`src/rtl/aes_ctrl_pkg.sv`:
```
// Shared types and constants for the AES round controller: FSM states, round-type
// selector codes, key-length codes and the key-length to round-count mapping.
package aes_ctrl_pkg;

    typedef enum logic [2:0] {
        ST_IDLE  = 3'd0,
        ST_LOAD  = 3'd1,
        ST_INIT  = 3'd2,
        ST_KEY   = 3'd3,
        ST_ROUND = 3'd4,
        ST_FINAL = 3'd5,
        ST_DONE  = 3'd6
    } ctrl_state_t;

    typedef enum logic [1:0] {
        RS_ARK   = 2'd0,
        RS_FULL  = 2'd1,
        RS_FINAL = 2'd2
    } round_sel_t;

    localparam logic [1:0] KEYLEN_128 = 2'd0;
    localparam logic [1:0] KEYLEN_192 = 2'd1;
    localparam logic [1:0] KEYLEN_256 = 2'd2;

    localparam logic [3:0] NR_128 = 4'd10;
    localparam logic [3:0] NR_192 = 4'd12;
    localparam logic [3:0] NR_256 = 4'd14;

    function automatic logic [3:0] nr_of(input logic [1:0] key_len);
        logic [3:0] nr;
        case (key_len)
            KEYLEN_128: nr = NR_128;
            KEYLEN_192: nr = NR_192;
            KEYLEN_256: nr = NR_256;
            default:    nr = NR_128;
        endcase
        return nr;
    endfunction

endpackage

```
`src/rtl/aes_round_cnt.sv`:
```
// Loadable round-key index counter that saturates at end_val and flags the last round.
// The count-down path exists only when AES_ROUND_CTRL_DEC_EN is defined.
module aes_round_cnt #(
    parameter int W = 4
) (
    input  logic         clk,
    input  logic         reset_n,
    input  logic         load,
    input  logic [W-1:0] load_val,
    input  logic         step,
    input  logic         down,
    input  logic [W-1:0] end_val,
    output logic [W-1:0] cnt,
    output logic         last
);

    localparam logic [W-1:0] ONE  = {{(W-1){1'b0}}, 1'b1};
    localparam logic [W-1:0] ZERO = {W{1'b0}};

    logic [W-1:0] cnt_d;
    logic [W-1:0] cnt_q;

`ifndef AES_ROUND_CTRL_DEC_EN
    logic down_unused;
    assign down_unused = down;
`endif

    // Next count: load has priority; a step never moves past the bound.
    always_comb begin
        cnt_d = cnt_q;
        if (load) begin
            cnt_d = load_val;
        end else if (step) begin
`ifdef AES_ROUND_CTRL_DEC_EN
            if (down) begin
                if (cnt_q != ZERO) begin
                    cnt_d = cnt_q - ONE;
                end else begin
                    cnt_d = cnt_q;
                end
            end else if (cnt_q < end_val) begin
                cnt_d = cnt_q + ONE;
            end else begin
                cnt_d = cnt_q;
            end
`else
            if (cnt_q < end_val) begin
                cnt_d = cnt_q + ONE;
            end else begin
                cnt_d = cnt_q;
            end
`endif
        end else begin
            cnt_d = cnt_q;
        end
    end

    // Counter register.
    always_ff @(posedge clk or negedge reset_n) begin
        if (!reset_n) begin
            cnt_q <= ZERO;
        end else begin
            cnt_q <= cnt_d;
        end
    end

    assign cnt  = cnt_q;
    assign last = (cnt_q == end_val);

endmodule

```
`src/rtl/aes_round_ctrl.sv`:
```
// AES-128/192/256 round sequencer: LOAD, INIT (AddRoundKey), (KEY, ROUND) x (Nr-1), KEY, FINAL, DONE.
// Decryption ordering (descending round index) is built only when AES_ROUND_CTRL_DEC_EN is defined.
module aes_round_ctrl
    import aes_ctrl_pkg::*;
#(
    parameter int IDX_W       = 4,
    parameter int MAX_KEY_LEN = 2
) (
    input  logic             clk,
    input  logic             reset_n,
    input  logic             start,
    input  logic [1:0]       key_len,
    input  logic             decrypt,
    input  logic             out_ready,
    output logic             busy,
    output logic             out_valid,
    output logic             err,
    output logic             load_en,
    output logic             key_step_en,
    output logic             state_en,
    output logic [1:0]       round_sel,
    output logic [IDX_W-1:0] round_idx
);

    localparam logic [1:0]       MAX_KL   = 2'(MAX_KEY_LEN);
    localparam logic [IDX_W-1:0] IDX_ZERO = {IDX_W{1'b0}};

    ctrl_state_t      state_d, state_q;
    logic [IDX_W-1:0] nr_d, nr_q;
    logic             dir_d, dir_q;
    logic             err_d, err_q;
    logic             busy_d, busy_q;
    logic             out_valid_d, out_valid_q;
    logic             load_en_d, load_en_q;
    logic             key_step_en_d, key_step_en_q;
    logic             state_en_d, state_en_q;
    round_sel_t       round_sel_d, round_sel_q;

    logic             key_ok_s;
    logic [IDX_W-1:0] nr_new_s;
    logic             dir_new_s;
    logic             cnt_load_s;
    logic             cnt_step_s;
    logic [IDX_W-1:0] cnt_start_s;
    logic [IDX_W-1:0] cnt_end_s;
    logic [IDX_W-1:0] cnt_s;
    logic             last_s;

    assign key_ok_s = (key_len <= MAX_KL);
    assign nr_new_s = IDX_W'(nr_of(key_len));

`ifdef AES_ROUND_CTRL_DEC_EN
    assign dir_new_s = decrypt;
`else
    logic decrypt_unused;
    assign decrypt_unused = decrypt;
    assign dir_new_s      = 1'b0;
`endif

    // Encryption walks 0 -> Nr, decryption walks Nr -> 0.
    assign cnt_start_s = dir_q ? nr_q : IDX_ZERO;
    assign cnt_end_s   = dir_q ? IDX_ZERO : nr_q;

    aes_round_cnt #(
        .W (IDX_W)
    ) u_cnt (
        .clk      (clk),
        .reset_n  (reset_n),
        .load     (cnt_load_s),
        .load_val (cnt_start_s),
        .step     (cnt_step_s),
        .down     (dir_q),
        .end_val  (cnt_end_s),
        .cnt      (cnt_s),
        .last     (last_s)
    );

    // Next-state logic, block parameter capture and counter control.
    always_comb begin
        state_d    = state_q;
        nr_d       = nr_q;
        dir_d      = dir_q;
        err_d      = 1'b0;
        cnt_load_s = 1'b0;
        cnt_step_s = 1'b0;
        case (state_q)
            ST_IDLE: begin
                if (start && key_ok_s) begin
                    state_d = ST_LOAD;
                    nr_d    = nr_new_s;
                    dir_d   = dir_new_s;
                end else begin
                    state_d = ST_IDLE;
                    err_d   = start;
                end
            end
            ST_LOAD: begin
                state_d    = ST_INIT;
                cnt_load_s = 1'b1;
            end
            ST_INIT: begin
                state_d    = ST_KEY;
                cnt_step_s = 1'b1;
            end
            ST_KEY: begin
                // The counter already holds the freshly stepped index here.
                if (last_s) begin
                    state_d = ST_FINAL;
                end else begin
                    state_d = ST_ROUND;
                end
            end
            ST_ROUND: begin
                state_d    = ST_KEY;
                cnt_step_s = 1'b1;
            end
            ST_FINAL: begin
                state_d = ST_DONE;
            end
            ST_DONE: begin
                if (out_ready && start && key_ok_s) begin
                    state_d = ST_LOAD;
                    nr_d    = nr_new_s;
                    dir_d   = dir_new_s;
                end else if (out_ready) begin
                    state_d = ST_IDLE;
                    err_d   = start;
                end else begin
                    state_d = ST_DONE;
                end
            end
            default: begin
                state_d = ST_IDLE;
            end
        endcase
    end

    // Outputs decoded from the next state so they register in step with it.
    always_comb begin
        busy_d        = (state_d != ST_IDLE);
        out_valid_d   = (state_d == ST_DONE);
        load_en_d     = (state_d == ST_LOAD);
        key_step_en_d = (state_d == ST_KEY);
        state_en_d    = (state_d == ST_INIT) || (state_d == ST_ROUND) || (state_d == ST_FINAL);
        case (state_d)
            ST_ROUND: round_sel_d = RS_FULL;
            ST_FINAL: round_sel_d = RS_FINAL;
            default:  round_sel_d = RS_ARK;
        endcase
    end

    // State and captured block parameters.
    always_ff @(posedge clk or negedge reset_n) begin
        if (!reset_n) begin
            state_q <= ST_IDLE;
            nr_q    <= IDX_W'(NR_128);
            dir_q   <= 1'b0;
        end else begin
            state_q <= state_d;
            nr_q    <= nr_d;
            dir_q   <= dir_d;
        end
    end

    // Registered control outputs.
    always_ff @(posedge clk or negedge reset_n) begin
        if (!reset_n) begin
            err_q         <= 1'b0;
            busy_q        <= 1'b0;
            out_valid_q   <= 1'b0;
            load_en_q     <= 1'b0;
            key_step_en_q <= 1'b0;
            state_en_q    <= 1'b0;
            round_sel_q   <= RS_ARK;
        end else begin
            err_q         <= err_d;
            busy_q        <= busy_d;
            out_valid_q   <= out_valid_d;
            load_en_q     <= load_en_d;
            key_step_en_q <= key_step_en_d;
            state_en_q    <= state_en_d;
            round_sel_q   <= round_sel_d;
        end
    end

    assign err         = err_q;
    assign busy        = busy_q;
    assign out_valid   = out_valid_q;
    assign load_en     = load_en_q;
    assign key_step_en = key_step_en_q;
    assign state_en    = state_en_q;
    assign round_sel   = round_sel_q;
    assign round_idx   = cnt_s;

endmodule
```
`config.mk`:
```
export PLATFORM = ihp-sg13g2
export DESIGN_NAME = aes_round_ctrl
export DESIGN_NICKNAME = d
export VERILOG_FILES = /design/src/rtl/aes_ctrl_pkg.sv /design/src/rtl/aes_round_cnt.sv /design/src/rtl/aes_round_ctrl.sv
export SDC_FILE = /design/constraint.sdc
export NUM_CORES = 1
export LEC_CHECK = 0
export ABC_AREA = 1
export ABC_CLOCK_PERIOD_IN_PS = 800
export BUFFER_PORTS_ARGS = -buffer_cell sg13g2_buf_1
export CAP_MARGIN = 25
export CORE_AREA = 18 18 81 84
export CTS_CLUSTER_SIZE = 4
export DETAILED_ROUTE_END_ITERATION = 8
export DIE_AREA = 0 0 99 102
export PLACE_DENSITY_LB_ADDON = 0.1
export SYNTH_ARGS = -nofsm -noshare
export SYNTH_HDL_FRONTEND = slang
export SYNTH_HIERARCHICAL = 1
export SYNTH_SLANG_ARGS = --single-unit
```
`constraint.sdc`:
```
create_clock -name clk -period 0.8 [get_ports clk]
set_clock_uncertainty 0.05 [all_clocks]
set_input_delay 0 -clock clk [delete_from_list [all_inputs] [get_ports clk]]
set_output_delay 0 -clock clk [all_outputs]
set_load 0.01 [all_outputs]
```
# After elaboration in Yosys (flattened, before gate mapping)
# Cells that the tools add are included.
# classes
addsub,1
order_cmp,2
n_eq_ne,17
mux,24
n_reduce_logical,13
# op_table
op,n
$mux 4,7
$eq 3x3->1 const B,6
$pmux 3 s6,1
$eq 3x2->1 const B,4
$mux 1,9
$pmux 4 s2,1
$eq 3x1->1 const B,2
$mux 3,2
$pmux 3 s2,1
$reduce_bool 2->1,3
$add 4x1->4 const B,1
$eq 4x4->1,1
$lt 4x4->1,1
$ne 2x2->1 const B,2
$pmux 1 s2,2
$pmux 2 s2,1
$logic_and 1x1->1,3
$logic_not 3->1,1
$reduce_and 3->1,1
$reduce_bool 3->1,1
$eq 2x1->1 const B,1
$eq 2x2->1 const B,1
$le 2x2->1 const B,1
$logic_or 1x1->1,2
2 further kinds,2
# word_totals
ff_bits,20
in_bits,7
output_inout_bits,12
word_cells,68

# Depth between registers and ports, before layout
# Gate-level depths: netlist of run 1.
# logic_depth
depth_word,7
depth_mapped,9
depth_no_buf,9

# By module
# The synthesis of run 1 kept the hierarchy.
# by_module_without_submodules
mod,instances,cells_per_inst,area_per_inst_um2,seq_area_each_um2
aes_round_ctrl,1,58,1030.6,636.9
aes_round_cnt,1,59,662.3,196.0

# Least setup slack after synthesis of run 1
# No wires, ideal clock.
# synth_path
path_kind,register to register
startpoint,register u_cnt.cnt_q[3] (netlist: u_cnt/cnt[3])
endpoint,register round_sel_q[0] (netlist: round_sel[0])
setup_time_ps,118
t_arrival_ps,768
required_time_ps,632
path_slack_ps,-136
path_stages_with_launch,9
path_buffers,0
synth_period_minus_slack_ps,936
cell_sequence,dfrbpq_1 > inv_4 > nand2_2 > nand2_2 > nor4_1 > nor2b_2 > nor2_2 > nand3_1 > nor2b_1
# synth_via
elab_chain_cells,5
elab_cells_between_ends,6
cone_classes,eq/ne (3); mux (3)
# synth_lines
item,line_no,text
"start, declared",aes_round_cnt.sv:21,logic [W-1:0] cnt_q;
"start signal, assigned",aes_round_cnt.sv:63,cnt_q <= cnt_d;
$eq 4x4->1 (*),aes_round_cnt.sv:68,assign last = (cnt_q == end_val);
via last_s,aes_round_ctrl.sv:47,logic last_s;
$mux 1 (*),aes_round_ctrl.sv:107,if (last_s) begin
$pmux 3 s6 (*),aes_round_ctrl.sv:86,case (state_q)
$eq 3x3->1,aes_round_ctrl.sv:145,case (state_d)
$pmux 2 s2 (*),aes_round_ctrl.sv:145,
via round_sel_d[0],aes_round_ctrl.sv:37,"round_sel_t round_sel_d, round_sel_q;"
"end signal, assigned",aes_round_ctrl.sv:182,round_sel_q <= round_sel_d;
"end, declared",aes_round_ctrl.sv:37,
# Mark *: on every way through the listed nets, which the timed path passes. The rest lies on a longest branch.
# A chain may end at the register's enable or synchronous reset.

# Final worst setup path of run 1
# layout_path
startpoint,register nr_q[2]
endpoint,register round_sel_q[0] (netlist: round_sel[0])
# layout_via
elab_chain_cells,6
elab_cells_between_ends,7
cone_classes,eq/ne (3); mux (4)
# layout_lines
item,line_no,text
"start, declared",aes_round_ctrl.sv:29,"logic [IDX_W-1:0] nr_d, nr_q;"
"start signal, assigned",aes_round_ctrl.sv:156,nr_q <= IDX_W'(NR_128);
"start signal, assigned",aes_round_ctrl.sv:160,nr_q <= nr_d;
$mux 4 (*),aes_round_ctrl.sv:62,assign cnt_end_s = dir_q ? IDX_ZERO : nr_q;
$eq 4x4->1 (*),aes_round_cnt.sv:68,
via last_s,aes_round_ctrl.sv:47,
$mux 1 (*),aes_round_ctrl.sv:107,
$pmux 3 s6 (*),aes_round_ctrl.sv:86,
$eq 3x3->1,aes_round_ctrl.sv:145,
$pmux 2 s2 (*),aes_round_ctrl.sv:145,
via round_sel_d[0],aes_round_ctrl.sv:37,
# Marks and branches as above.

==> results of run 1 <==
## worst paths after layout
kind / to / cells past startpoint / slack, ns
max: round_sel[0]$_DFF_PN0_ / 8 / -0.15
min: err$_DFF_PN0_ / 5 / 0.007
max reg2reg: round_sel[0]$_DFF_PN0_ / 8 / -0.15
min reg2reg: state_en$_DFF_PN0_ / 1 / 0.28
max in group asynchronous: load_en$_DFF_PN0_ / 2 / 0.41
min in group asynchronous: state_q[1]$_DFF_PN0_ / 1 / 0.04
## per-stage QoR
stage,instances,worst slack [ns],power [W],TNS [ns],hold slack [ns]
6_report,187,-0.1482,0.003999,-1.470,0.007144
5_1_grt,187,-0.2217,0.004296,-2.457,0.007261
4_1_cts,181,-0.1400,0.003803,-1.492,0.002131
3_5_place_dp,169,-0.1224,0.003426,-1.283,0.1461
3_3_place_gp,169,-0.1266,0.003380,-1.062,0.1448
2_1_floorplan,123,-0.05312,0.002822,-0.3083,0.03629
## synth_stat cells, types with 2 or more instances
master,count
inv_1,8
nor2_2,5
o21ai_1,8
nand2_1,26
nand2_2,11
nor2b_1,2
dfrbpq_1,17
inv_2,5
a21oi_1,2
nor2_1,6
nor2b_2,2
nand3_1,11
nand2b_1,5
inv_4,4
## power groups by stage
stage	logic (W)	clock network, W	registers (W)
floorplan	0.000918	0	0.00190
global placement	0.00153	0	0.00185
detailed placement	0.00158	0	0.00185
CTS	0.00164	0.000324	0.00184
global route	0.00207	0.000362	0.00186
finish	0.00184	0.000319	0.00184
## worst reg2reg max path, delay by kind of cell (launching register included)
family                 cells  stage delay [ns]
buffers and inverters      1             0.03
flip-flops                 1             0.22
AND/OR/NAND/NOR            7             0.52
## logic make-up after synthesis
family | Yosys count
other | 2
flip-flops | 17
XOR/XNOR | 1
AO/OA/AOI/OAI | 10
AND/OR/NAND/NOR | 70
buffers and inverters | 17
## area by class of cell
cell class                      instances  share of cell area
Clock buffer                            5             0.01944
Tie cell                                8             0.02488
Inverter                               17             0.05443
Clock inverter                          3            0.006998
Sequential cell                        17              0.3631
Multi-Input combinational cell         81              0.3336
Timing Repair Buffer                   56              0.1975
## timing repair
action | 4_1_cts | 5_1_grt
gates resized for setup | 4 | 12
pin swaps | 2 | 7
hold buffers | 3 | 0
setup buffers | 1 | 6
endpoints found under the hold margin | 2 | 0
endpoints found under the setup margin | 15 | 16
## flip-flops by register name, indices dropped and copies added (netlist names)
signal and cells:
u_cnt/cnt 4, state_q 3, nr_q 2, round_sel 2, busy 1, err 1, key_step_en 1, load_en 1
out_valid 1, state_en 1
## metal layers
layer,vias to the layer above,track usage,part of all wire
Metal2,373,0.1119,0.56
Metal3,20,0.07172,0.41
Metal5,-,0,0
Metal1,505,-,-
Metal4,0,0,0.027
==> impl_metrics.prom, run 1 <==
# TYPE chip_impl_metric gauge
chip_impl_metric{name="grt-ovfl-total",unit=""} 0
chip_impl_metric{name="p_sw",unit="W"} 0.001361
chip_impl_metric{name="maximum_clock_insertion_buffer_count",unit=""} 2
chip_impl_metric{name="combinationalPowerShare",unit=""} 0.461
chip_impl_metric{name="areaGrowthSynthToFinish",unit="%"} 37.84
chip_impl_metric{name="wl_metal2",unit="um"} 1720
chip_impl_metric{name="final_cell_area",unit="um2"} 2333
chip_impl_metric{name="synth-compound-area-share",unit=""} 0.05359
chip_impl_metric{name="track_usage",unit=""} 0.04495
chip_impl_metric{name="max_fanout_violation_count",unit=""} 0
chip_impl_metric{name="die_w",unit="um"} 99
chip_impl_metric{name="path_max_fanout",unit=""} 3
chip_impl_metric{name="slowest_delay",unit="ns"} 0.22
chip_impl_metric{name="ir_worst_vdd",unit="mV"} 19.29
chip_impl_metric{name="cts_inserted_buffers",unit=""} 5
chip_impl_info{name="min_path_type",value="in -> reg"} 1
chip_impl_metric{name="pin_count_of_the_biggest_net_entering_global_routing",unit=""} 9
chip_impl_metric{name="power-per-cell-area",unit="nW/um2"} 1714
chip_impl_metric{name="p_leak",unit="nW"} 116.7
chip_impl_metric{name="setup_violations",unit=""} 15
chip_impl_metric{name="core.rowCount",unit=""} 17
chip_impl_metric{name="antennaDiodeCount",unit=""} 0
chip_impl_metric{name="layout.core_utilization",unit=""} 0.5819
chip_impl_info{name="run_status",value="finished, violations left"} 1
chip_impl_metric{name="power.internal",unit="W"} 0.002639
chip_impl_info{name="worst_hold_start",value="start"} 1
chip_impl_metric{name="post_synth_mux_area_share",unit=""} 0
chip_impl_metric{name="layout_worst_path_cycle_share",unit=""} 1.185
chip_impl_info{name="worst-setup-path-type",value="reg -> reg"} 1
chip_impl_metric{name="die_y",unit="um"} 102
chip_impl_info{name="synth_top_cells_by_area",value="dfrbpq_1 (49%), nand2_1 (11%), nand2_2 (7.1%), nand3_1 (5.9%), o21ai_1 (4.3%)"} 1
chip_impl_metric{name="final.min_clock_period",unit="ns"} 0.9482
chip_impl_metric{name="max_slew_headroom_at_the_worst_pin",unit=""} 0.9314
chip_impl_metric{name="final_max_slew_viol_count",unit=""} 0
chip_impl_metric{name="final-seq-area",unit="um2"} 847.3
chip_impl_metric{name="worstSkewPairLatency",unit="ns"} 0.18
chip_impl_metric{name="synthXorXnorAreaFrac",unit=""} 0.008574
chip_impl_metric{name="die-area",unit="um2"} 10100
chip_impl_metric{name="placement.cell_area",unit="um2"} 2116
chip_impl_metric{name="critPathRequiredTime",unit="ns"} 0.82
chip_impl_info{name="crit_family",value="simple AND/OR/NAND/NOR gates"} 1
chip_impl_metric{name="worst-endpoint-arrival",unit="ns"} 0.97
chip_impl_info{name="mostFrequentLayoutCell",value="buf_1"} 1
chip_impl_metric{name="postSynthRegisterBits",unit=""} 17
chip_impl_info{name="clock_tree.root_cell",value="buf_2"} 1
chip_impl_metric{name="clk_transition_reported_paths",unit="ns"} 0.06
chip_impl_metric{name="syn_area_per_cell",unit="um2"} 14.47
chip_impl_metric{name="vias_in_the_first_global_route",unit=""} 929
chip_impl_metric{name="synthesized_instance_count",unit=""} 117
chip_impl_metric{name="ys.warnings.count",unit=""} 4
chip_impl_metric{name="worstMarginPinSlew",unit="ns"} 0.1720
chip_impl_metric{name="power.clock.fraction",unit=""} 0.080
chip_impl_metric{name="yosysSeqAreaShare",unit=""} 0.4920
chip_impl_metric{name="start_util",unit=""} 0.4222
chip_impl_metric{name="firstDrtPassIters",unit=""} 4
chip_impl_metric{name="timing.critical_path.buf_inv",unit=""} 1
chip_impl_metric{name="post_drt_via_cell_ratio",unit=""} 4.802
chip_impl_metric{name="cts.sinks",unit=""} 17
chip_impl_info{name="reg_to_reg_critical_path_startpoint",value="nr_q[2]$_DFFE_PN0P_"} 1
chip_impl_metric{name="core_region_area",unit="um2"} 4010
chip_impl_info{name="violations",value="negative setup slack"} 1
chip_impl_info{name="synth.largest_area_cell",value="dfrbpq_1"} 1
chip_impl_metric{name="num-fill-cells",unit=""} 231
chip_impl_metric{name="drt_drc",unit=""} 0
chip_impl_info{name="worstSetupStartpointType",value="flop"} 1
chip_impl_metric{name="multiInputGateArea",unit="um2"} 778.4
chip_impl_metric{name="grt_pass1_wl",unit="um"} 5061
chip_impl_info{name="synth_comb_area_leader",value="simple AND/OR/NAND/NOR gates"} 1
chip_impl_info{name="synthFlopType",value="dfrbpq_1"} 1
chip_impl_info{name="tritoncts",value="built"} 1
chip_impl_metric{name="tapCellCount",unit=""} 0
chip_impl_metric{name="route.final.wire_length",unit="um"} 3054
chip_impl_metric{name="hold_viol",unit=""} 0
chip_impl_metric{name="dr_wl_metal4",unit="um"} 81
chip_impl_metric{name="cell_area_synth",unit="um2"} 1693
chip_impl_info{name="crit_path_cell_trace",value="inv_2, nand2_2, nand2_2, nor4_2, nor2b_2, nor2_2, nand3_1, nor2b_1"} 1
chip_impl_info{name="commonest_non_fill_non_tap_cells_in_the_layout",value="buf_1 (46), nand2_2 (20), nand2_1 (17)"} 1
chip_impl_info{name="grt_setup_unrepaired",value="true"} 1
chip_impl_metric{name="initial_antenna_violation_count",unit=""} 0
chip_impl_metric{name="synth_largest_type_area_fraction",unit=""} 0.4920
chip_impl_metric{name="drtIter0Drc",unit=""} 46
chip_impl_metric{name="final_antenna_net_count",unit=""} 0
chip_impl_metric{name="timing.final.ws_setup",unit="ns"} -0.1482
chip_impl_metric{name="avgRoutedWirePerCell",unit="um"} 16.33
chip_impl_metric{name="post_synth_num_cell_types",unit=""} 19
chip_impl_metric{name="detailed_place_hpwl",unit="um"} 2389
chip_impl_info{name="timing.critical_path.to_type",value="flop"} 1
chip_impl_metric{name="design.final.nets",unit=""} 193
chip_impl_metric{name="finalWeightedCongestion",unit=""} 0.4750
chip_impl_info{name="setup.worst_path.start",value="nr_q[2]$_DFFE_PN0P_"} 1
chip_impl_metric{name="place.port_buffers",unit=""} 17
chip_impl_metric{name="synthSimpleGateAreaFrac",unit=""} 0.3644
chip_impl_metric{name="drv.max_cap_violation_count",unit=""} 0
chip_impl_metric{name="power.share.switching",unit=""} 0.3402
chip_impl_metric{name="boundaryPins",unit=""} 19
chip_impl_metric{name="dr_wl_metal3",unit="um"} 1252
chip_impl_metric{name="htree_levels",unit=""} 2
chip_impl_info{name="critical-path-top-cell-by-count",value="nand2_2"} 1
chip_impl_metric{name="achievable_clock_frequency",unit="GHz"} 1.055
chip_impl_info{name="slowest_stage",value="dfrbpq_2"} 1
chip_impl_metric{name="p_seq_frac",unit=""} 0.459
chip_impl_metric{name="drive_gt1_frac",unit=""} 0.3316
chip_impl_metric{name="routed-via-count",unit=""} 898
Note: power is estimated with default switching activity, not from simulation.
==> run 2: changes to the inputs <==
ABC_CLOCK_PERIOD_IN_PS = 900   (was 800)
clock period = 0.9 ns   (was 0.8 ns; I/O delays follow)
==> impl_metrics.prom, run 2 (synthesis gave the netlist of run 1 again) <==
# TYPE chip_impl_metric gauge
chip_impl_info{name="mostFrequentLayoutCell",value="buf_1"} 1
chip_impl_metric{name="vias_in_the_first_global_route",unit=""} 887
chip_impl_info{name="run_status",value="finished, violations left"} 1
chip_impl_metric{name="core_region_area",unit="um2"} 4010
chip_impl_info{name="setup.worst_path.start",value="nr_q[2]$_DFFE_PN0P_"} 1
chip_impl_metric{name="placement.cell_area",unit="um2"} 2047
chip_impl_metric{name="route.final.wire_length",unit="um"} 2959
chip_impl_metric{name="layout.core_utilization",unit=""} 0.5837
chip_impl_metric{name="number_of_placed_instances_with_taps_included",unit=""} 165
chip_impl_info{name="timing.critical_path.to_type",value="flop"} 1
chip_impl_metric{name="design.final.nets",unit=""} 195
chip_impl_metric{name="worstSkewPairLatency",unit="ns"} 0.19
chip_impl_metric{name="cts.sinks",unit=""} 17
chip_impl_metric{name="core.rowCount",unit=""} 17
chip_impl_metric{name="firstDrtPassIters",unit=""} 4
chip_impl_metric{name="detailed_place_hpwl",unit="um"} 2194
chip_impl_metric{name="die_w",unit="um"} 99
chip_impl_metric{name="finalWeightedCongestion",unit=""} 0.4699
chip_impl_info{name="min_path_type",value="in -> reg"} 1
chip_impl_metric{name="p_leak",unit="nW"} 115.2
chip_impl_metric{name="antennaDiodeCount",unit=""} 0
chip_impl_metric{name="path_max_fanout",unit=""} 5
chip_impl_metric{name="clk_transition_reported_paths",unit="ns"} 0.06
chip_impl_metric{name="start_util",unit=""} 0.4222
chip_impl_metric{name="drive_gt1_frac",unit=""} 0.2804
chip_impl_metric{name="setup-tns-final",unit="ns"} -0.2953
chip_impl_metric{name="largest_reg_flops",unit=""} 4
chip_impl_info{name="worstSetupStartpointType",value="flop"} 1
chip_impl_metric{name="final_cell_area",unit="um2"} 2341
chip_impl_info{name="commonest_non_fill_non_tap_cells_in_the_layout",value="buf_1 (51), nand2_1 (19), nand2_2 (18)"} 1
chip_impl_metric{name="setup_violations",unit=""} 7
chip_impl_metric{name="die_y",unit="um"} 102
chip_impl_info{name="tritoncts",value="built"} 1
chip_impl_metric{name="max_fanout_violation_count",unit=""} 0
chip_impl_metric{name="timing.final.ws_setup",unit="ns"} -0.06410
chip_impl_metric{name="worst-endpoint-arrival",unit="ns"} 0.99
chip_impl_metric{name="routed-via-count",unit=""} 872
chip_impl_metric{name="maximum_clock_insertion_buffer_count",unit=""} 2
chip_impl_metric{name="place.port_buffers",unit=""} 17
chip_impl_metric{name="grt_pass1_wl",unit="um"} 4860
chip_impl_metric{name="critPathRequiredTime",unit="ns"} 0.93
chip_impl_info{name="grt_setup_unrepaired",value="true"} 1
chip_impl_metric{name="boundaryPins",unit=""} 19
chip_impl_metric{name="post_drt_via_cell_ratio",unit=""} 4.614
chip_impl_metric{name="power-per-cell-area",unit="nW/um2"} 1474
chip_impl_metric{name="cts_inserted_buffers",unit=""} 5
chip_impl_info{name="worst_hold_start",value="out_ready"} 1
chip_impl_info{name="violations",value="negative setup slack"} 1
chip_impl_metric{name="pin_count_of_the_biggest_net_entering_global_routing",unit=""} 9
chip_impl_metric{name="hold_viol",unit=""} 0
chip_impl_metric{name="max_slew_headroom_at_the_worst_pin",unit=""} 0.9187
chip_impl_info{name="reg_to_reg_critical_path_startpoint",value="nr_q[2]$_DFFE_PN0P_"} 1
chip_impl_metric{name="htree_levels",unit=""} 2
chip_impl_metric{name="final-instance-count-excl-fill",unit=""} 189
chip_impl_info{name="clock_tree.root_cell",value="buf_2"} 1
chip_impl_metric{name="worst-r2r-setup-slack",unit="ns"} -0.06
chip_impl_metric{name="track_usage",unit=""} 0.04464
chip_impl_metric{name="areaGrowthSynthToFinish",unit="%"} 38.26
chip_impl_metric{name="final_antenna_net_count",unit=""} 0
chip_impl_metric{name="die-area",unit="um2"} 10100
chip_impl_metric{name="worstMarginPinSlew",unit="ns"} 0.2037
chip_impl_metric{name="avgRoutedWirePerCell",unit="um"} 15.66
chip_impl_info{name="worst-setup-path-type",value="reg -> reg"} 1
chip_impl_metric{name="initial_antenna_violation_count",unit=""} 0
chip_impl_metric{name="ir_worst_vdd",unit="mV"} 9.270
chip_impl_metric{name="grt-ovfl-total",unit=""} 0
chip_impl_metric{name="final.min_clock_period",unit="ns"} 0.9641
chip_impl_metric{name="layout_worst_path_cycle_share",unit=""} 1.071
chip_impl_metric{name="drt_drc",unit=""} 0
chip_impl_metric{name="drtIter0Drc",unit=""} 48
chip_impl_metric{name="drv.max_cap_violation_count",unit=""} 0
chip_impl_metric{name="final_max_slew_viol_count",unit=""} 0
chip_impl_metric{name="final_hold_slack",unit="ns"} 0.05149
chip_impl_metric{name="tapCellCount",unit=""} 0
chip_impl_metric{name="achievable_clock_frequency",unit="GHz"} 1.037
-- run 2: cell count changes in the layout (fill, tap and decap cells not counted), moves of 2 or more --
| cell | delta |
|---|---|
| buf_1 | +5 |
| buf_2 | -5 |
| dlygate4sd3_1 | +3 |
| nand2_1 | +2 |
| nand2_2 | -2 |
-- run 2: cell type report --
| cell class | count | area, um2 |
|---|---|---|
| Multi-Input combinational cell | 81 | 771.1 |
| Timing Repair Buffer | 58 | 477.2 |
| Fill cell | 234 | 1669 |
| Clock inverter | 3 | 16.33 |
| Inverter | 17 | 125.2 |
| Clock buffer | 5 | 45.36 |
| Sequential cell | 17 | 847.3 |
| Tie cell | 8 | 58.06 |
-- run 2: per-layer routing --
layer	vias to the layer above	GRT usage	wire, um
Metal5	-	0	0
Metal4	0	0	28
Metal3	6	0.07507	1282
Metal2	356	0.1063	1649
Metal1	510	-	-
-- run 2: final timing paths --
| kind | to | cells past startpoint |
|---|---|---|
| hold reg to reg | state_en$_DFF_PN0_ | 1 |
| hold / removal | state_q[1]$_DFF_PN0_ | 4 |
| setup reg to reg | u_cnt/cnt[3]$_DFFE_PN0P_ | 10 |
| setup / recovery | u_cnt/cnt[3]$_DFFE_PN0P_ | 10 |
| max in group asynchronous | out_valid$_DFF_PN0_ | 3 |
| min in group asynchronous | state_q[0]$_DFF_PN0_ | 2 |
-- run 2: per-stage QoR --
step | total power (W) | setup slack [ns]
global placement | 0.002910 | -0.07070
CTS | 0.003371 | -0.05176
finish | 0.003449 | -0.06410
global route | 0.003725 | -0.1465
floorplan | 0.002445 | 0.002511
detailed placement | 0.002924 | -0.07703
-- run 2: critical path, stage by stage (launching register included) --
cell	delay (ns)
dfrbpq_2	0.22
inv_2	0.03
nand2_2	0.03
nand2_2	0.06
buf_1	0.08
nor2_2	0.06
nand2_2	0.05
nand2_2	0.06
nand2_2	0.11
nand2_1	0.06
nand2_1	0.05
-- run 2: where the power goes --
group | switching, W | internal, W
sequential | 0.000142 | 0.00148
combinational | 0.000840 | 0.000680
clock | 0.000184 | 0.000121
-- run 2: what timing repair did --
item / CTS / global route
hold buffers: 5 / 1
endpoints found under the setup margin: 12 / 13
setup buffers: 5 / 5
pin swaps: 5 / 9
gates resized for setup: 11 / 7
hold endpoints to repair: 3 / 1
==> run 3: changes to the inputs <==
SKIP_LAST_GASP = 1   (was default)
SYNTH_HIERARCHICAL = default   (was 1)
==> impl_metrics.prom, run 3 <==
# TYPE chip_impl_metric gauge
chip_impl_info{name="run_status",value="finished, violations left"} 1
chip_impl_info{name="violations",value="negative setup slack"} 1
chip_impl_info{name="tritoncts",value="built"} 1
chip_impl_metric{name="cts_inserted_buffers",unit=""} 5
chip_impl_metric{name="setup_violations",unit=""} 4
chip_impl_metric{name="pin_count_of_the_biggest_net_entering_global_routing",unit=""} 9
chip_impl_metric{name="die-area",unit="um2"} 10100
chip_impl_metric{name="firstDrtPassIters",unit=""} 4
chip_impl_metric{name="post_drt_via_cell_ratio",unit=""} 4.899
chip_impl_metric{name="place.port_buffers",unit=""} 17
chip_impl_metric{name="final_max_slew_viol_count",unit=""} 0
chip_impl_metric{name="worst-endpoint-arrival",unit="ns"} 0.96
chip_impl_metric{name="ir_worst_vdd",unit="mV"} 15.17
chip_impl_metric{name="max_fanout_violation_count",unit=""} 0
chip_impl_metric{name="core_region_area",unit="um2"} 4010
chip_impl_metric{name="power.internal",unit="W"} 0.002063
chip_impl_metric{name="worstMarginPinSlew",unit="ns"} 0.1868
chip_impl_info{name="clock_tree.root_cell",value="buf_2"} 1
chip_impl_metric{name="dr_wl_metal4",unit="um"} 53
chip_impl_metric{name="max_slew_headroom_at_the_worst_pin",unit=""} 0.9255
chip_impl_metric{name="layout_worst_path_cycle_share",unit=""} 1.023
chip_impl_metric{name="worstSkewPairLatency",unit="ns"} 0.20
chip_impl_metric{name="power.clock.fraction",unit=""} 0.101
chip_impl_metric{name="grt-ovfl-total",unit=""} 0
chip_impl_metric{name="yosysSeqAreaShare",unit=""} 0.5646
chip_impl_metric{name="dr_wl_metal3",unit="um"} 1073
chip_impl_info{name="worst-setup-path-type",value="reg -> reg"} 1
chip_impl_metric{name="critPathRequiredTime",unit="ns"} 0.94
chip_impl_metric{name="drt_drc",unit=""} 0
chip_impl_info{name="synthFlopType",value="dfrbpq_1"} 1
chip_impl_metric{name="path_max_fanout",unit=""} 5
chip_impl_metric{name="setup-tns-final",unit="ns"} -0.06673
chip_impl_metric{name="drv.max_cap_violation_count",unit=""} 0
chip_impl_metric{name="areaGrowthSynthToFinish",unit="%"} 33.46
chip_impl_metric{name="largest_reg_flops",unit=""} 4
chip_impl_metric{name="die_w",unit="um"} 99
chip_impl_info{name="mostFrequentLayoutCell",value="buf_1"} 1
chip_impl_info{name="worstSetupStartpointType",value="flop"} 1
chip_impl_info{name="synth.largest_area_cell",value="dfrbpq_1"} 1
chip_impl_metric{name="power.share.switching",unit=""} 0.3205
chip_impl_metric{name="detailed_place_hpwl",unit="um"} 2010
chip_impl_metric{name="initial_antenna_violation_count",unit=""} 0
chip_impl_info{name="min_path_type",value="in -> reg"} 1
chip_impl_info{name="synth_top_cells_by_count",value="nand2_1 (26), dfrbpq_1 (17), inv_1 (12)"} 1
chip_impl_metric{name="design.final.nets",unit=""} 154
chip_impl_metric{name="syn_area_per_cell",unit="um2"} 15.53
chip_impl_metric{name="p_leak",unit="nW"} 133.4
chip_impl_info{name="synth_top_cells_by_area",value="dfrbpq_1 (56%), nand2_1 (13%), nor2_1 (5.4%), inv_1 (4.4%), nand3_1 (4.3%)"} 1
chip_impl_metric{name="final_cell_area",unit="um2"} 1969
chip_impl_metric{name="post_synth_num_cell_types",unit=""} 18
chip_impl_metric{name="hold_viol",unit=""} 0
chip_impl_metric{name="clk_transition_reported_paths",unit="ns"} 0.06
chip_impl_metric{name="ys.warnings.count",unit=""} 1
chip_impl_metric{name="synthesized_instance_count",unit=""} 95
chip_impl_info{name="timing.critical_path.to_type",value="flop"} 1
chip_impl_metric{name="cts.sinks",unit=""} 17
chip_impl_metric{name="wl_metal2",unit="um"} 1522
chip_impl_metric{name="p_seq_frac",unit=""} 0.516
chip_impl_metric{name="grt_pass1_wl",unit="um"} 4255
chip_impl_metric{name="routed-via-count",unit=""} 725
chip_impl_metric{name="synth_largest_type_area_fraction",unit=""} 0.5646
chip_impl_metric{name="htree_levels",unit=""} 2
chip_impl_metric{name="timing.final.ws_setup",unit="ns"} -0.02045
chip_impl_metric{name="cell_area_synth",unit="um2"} 1475
chip_impl_info{name="synth.most_common_cell",value="nand2_1"} 1
chip_impl_metric{name="placement.cell_area",unit="um2"} 1695
chip_impl_metric{name="avgRoutedWirePerCell",unit="um"} 17.90
chip_impl_metric{name="antennaDiodeCount",unit=""} 0
chip_impl_metric{name="postSynthRegisterBits",unit=""} 17
chip_impl_metric{name="route.final.wire_length",unit="um"} 2649
chip_impl_metric{name="final_antenna_net_count",unit=""} 0
chip_impl_info{name="commonest_non_fill_non_tap_cells_in_the_layout",value="buf_1 (37), nand2_1 (16), inv_1 (14)"} 1
chip_impl_metric{name="finalWeightedCongestion",unit=""} 0.4549
chip_impl_metric{name="drive_gt1_frac",unit=""} 0.2703
chip_impl_metric{name="final.min_clock_period",unit="ns"} 0.9204
chip_impl_metric{name="maximum_clock_insertion_buffer_count",unit=""} 2
chip_impl_metric{name="die_y",unit="um"} 102
chip_impl_metric{name="track_usage",unit=""} 0.04068
chip_impl_metric{name="start_util",unit=""} 0.3679
chip_impl_metric{name="vias_in_the_first_global_route",unit=""} 732
chip_impl_metric{name="drtIter0Drc",unit=""} 29
chip_impl_metric{name="power-per-cell-area",unit="nW/um2"} 1542
chip_impl_metric{name="syn-num-nets",unit=""} 102
chip_impl_info{name="grt_setup_unrepaired",value="true"} 1
chip_impl_metric{name="achievable_clock_frequency",unit="GHz"} 1.086
chip_impl_metric{name="tapCellCount",unit=""} 0
chip_impl_metric{name="boundaryPins",unit=""} 19
chip_impl_metric{name="core.rowCount",unit=""} 17
chip_impl_metric{name="combinationalPowerShare",unit=""} 0.383
chip_impl_metric{name="p_sw",unit="W"} 0.0009730
## run 3: timing repair
action,CTS,global route
endpoints found under the hold margin,3,3
resized for setup,4,17
pin swaps,1,11
hold buffers,4,1
setup buffers,0,10
setup endpoints to repair,5,11
## run 3: worst paths after layout
kind	from	end	slack (ns)	cells past startpoint
worst max-delay path	state_q[1]$_DFF_PN0_	u_cnt.cnt[1]$_DFFE_PN0P_	-0.02	8
worst min-delay path	out_ready	out_valid$_DFF_PN0_	0.08	5
worst max register to register	state_q[1]$_DFF_PN0_	u_cnt.cnt[1]$_DFFE_PN0P_	-0.02	8
worst min register to register	state_q[2]$_DFF_PN0_	state_en$_DFF_PN0_	0.28	1
max in group asynchronous	reset_n	err$_DFF_PN0_	0.19	3
min in group asynchronous	reset_n	u_cnt.cnt[0]$_DFFE_PN0P_	0.36	2
## run 3: cell families after synthesis
logic type,Yosys count,share of synthesized area
DFF,17,0.5646
buffers and inverters,15,0.06150
and+or+nand+nor,55,0.3087
xor gates and xnor gates,2,0.01968
AOI/OAI and AO/OA,6,0.04549
## run 3: final cells by class
class / instances / area (um2)
Timing Repair Buffer: 45 / 375.6
Clock inverter: 3 / 16.33
Fill cell: 258 / 2041
Sequential cell: 17 / 843.7
Multi-Input combinational cell: 63 / 591.5
Inverter: 15 / 96.16
Clock buffer: 5 / 45.36
## run 3: routing by layer
metal | up-vias | share of wire | global-route usage
Metal5 | - | 0 | 0
Metal2 | 302 | 0.57 | 0.1072
Metal4 | 0 | 0.020 | 0
Metal3 | 12 | 0.41 | 0.06020
Metal1 | 411 | - | -
## run 3: through the flow
| step | power [W] | hold WS, ns | setup WS, ns | instances | util |
|---|---|---|---|---|---|
| 5_1_grt | 0.003260 | 0.09163 | -0.07680 | 148 | 0.4910 |
| 3_3_place_gp | 0.002549 | 0.1291 | -0.02757 | 125 | 0.4226 |
| 2_1_floorplan | 0.002196 | 0.04701 | 0.06820 | 95 | - |
| 3_5_place_dp | 0.002547 | 0.1326 | -0.002569 | 125 | 0.4226 |
| 4_1_cts | 0.002876 | 0.001062 | -0.009019 | 137 | 0.4566 |
| 6_report | 0.003036 | 0.07563 | -0.02045 | 148 | 0.4910 |
## run 3: power groups by stage
stage | Clock (W) | Sequential, W | Combinational [W]
floorplan | 0 | 0.00159 | 0.000608
global placement | 0 | 0.00155 | 0.000999
detailed placement | 0 | 0.00156 | 0.000991
CTS | 0.000312 | 0.00155 | 0.00102
global route | 0.000352 | 0.00159 | 0.00132
finish | 0.000306 | 0.00157 | 0.00116
## run 3: critical path, stage by stage, from the launching register on
cell      delay (ns)
dfrbpq_2        0.22
buf_2           0.09
a21oi_2         0.06
nor2_2          0.11
inv_4           0.05
nand2_2         0.04
nand2_2         0.10
nand2_2         0.05
nand2_2         0.05
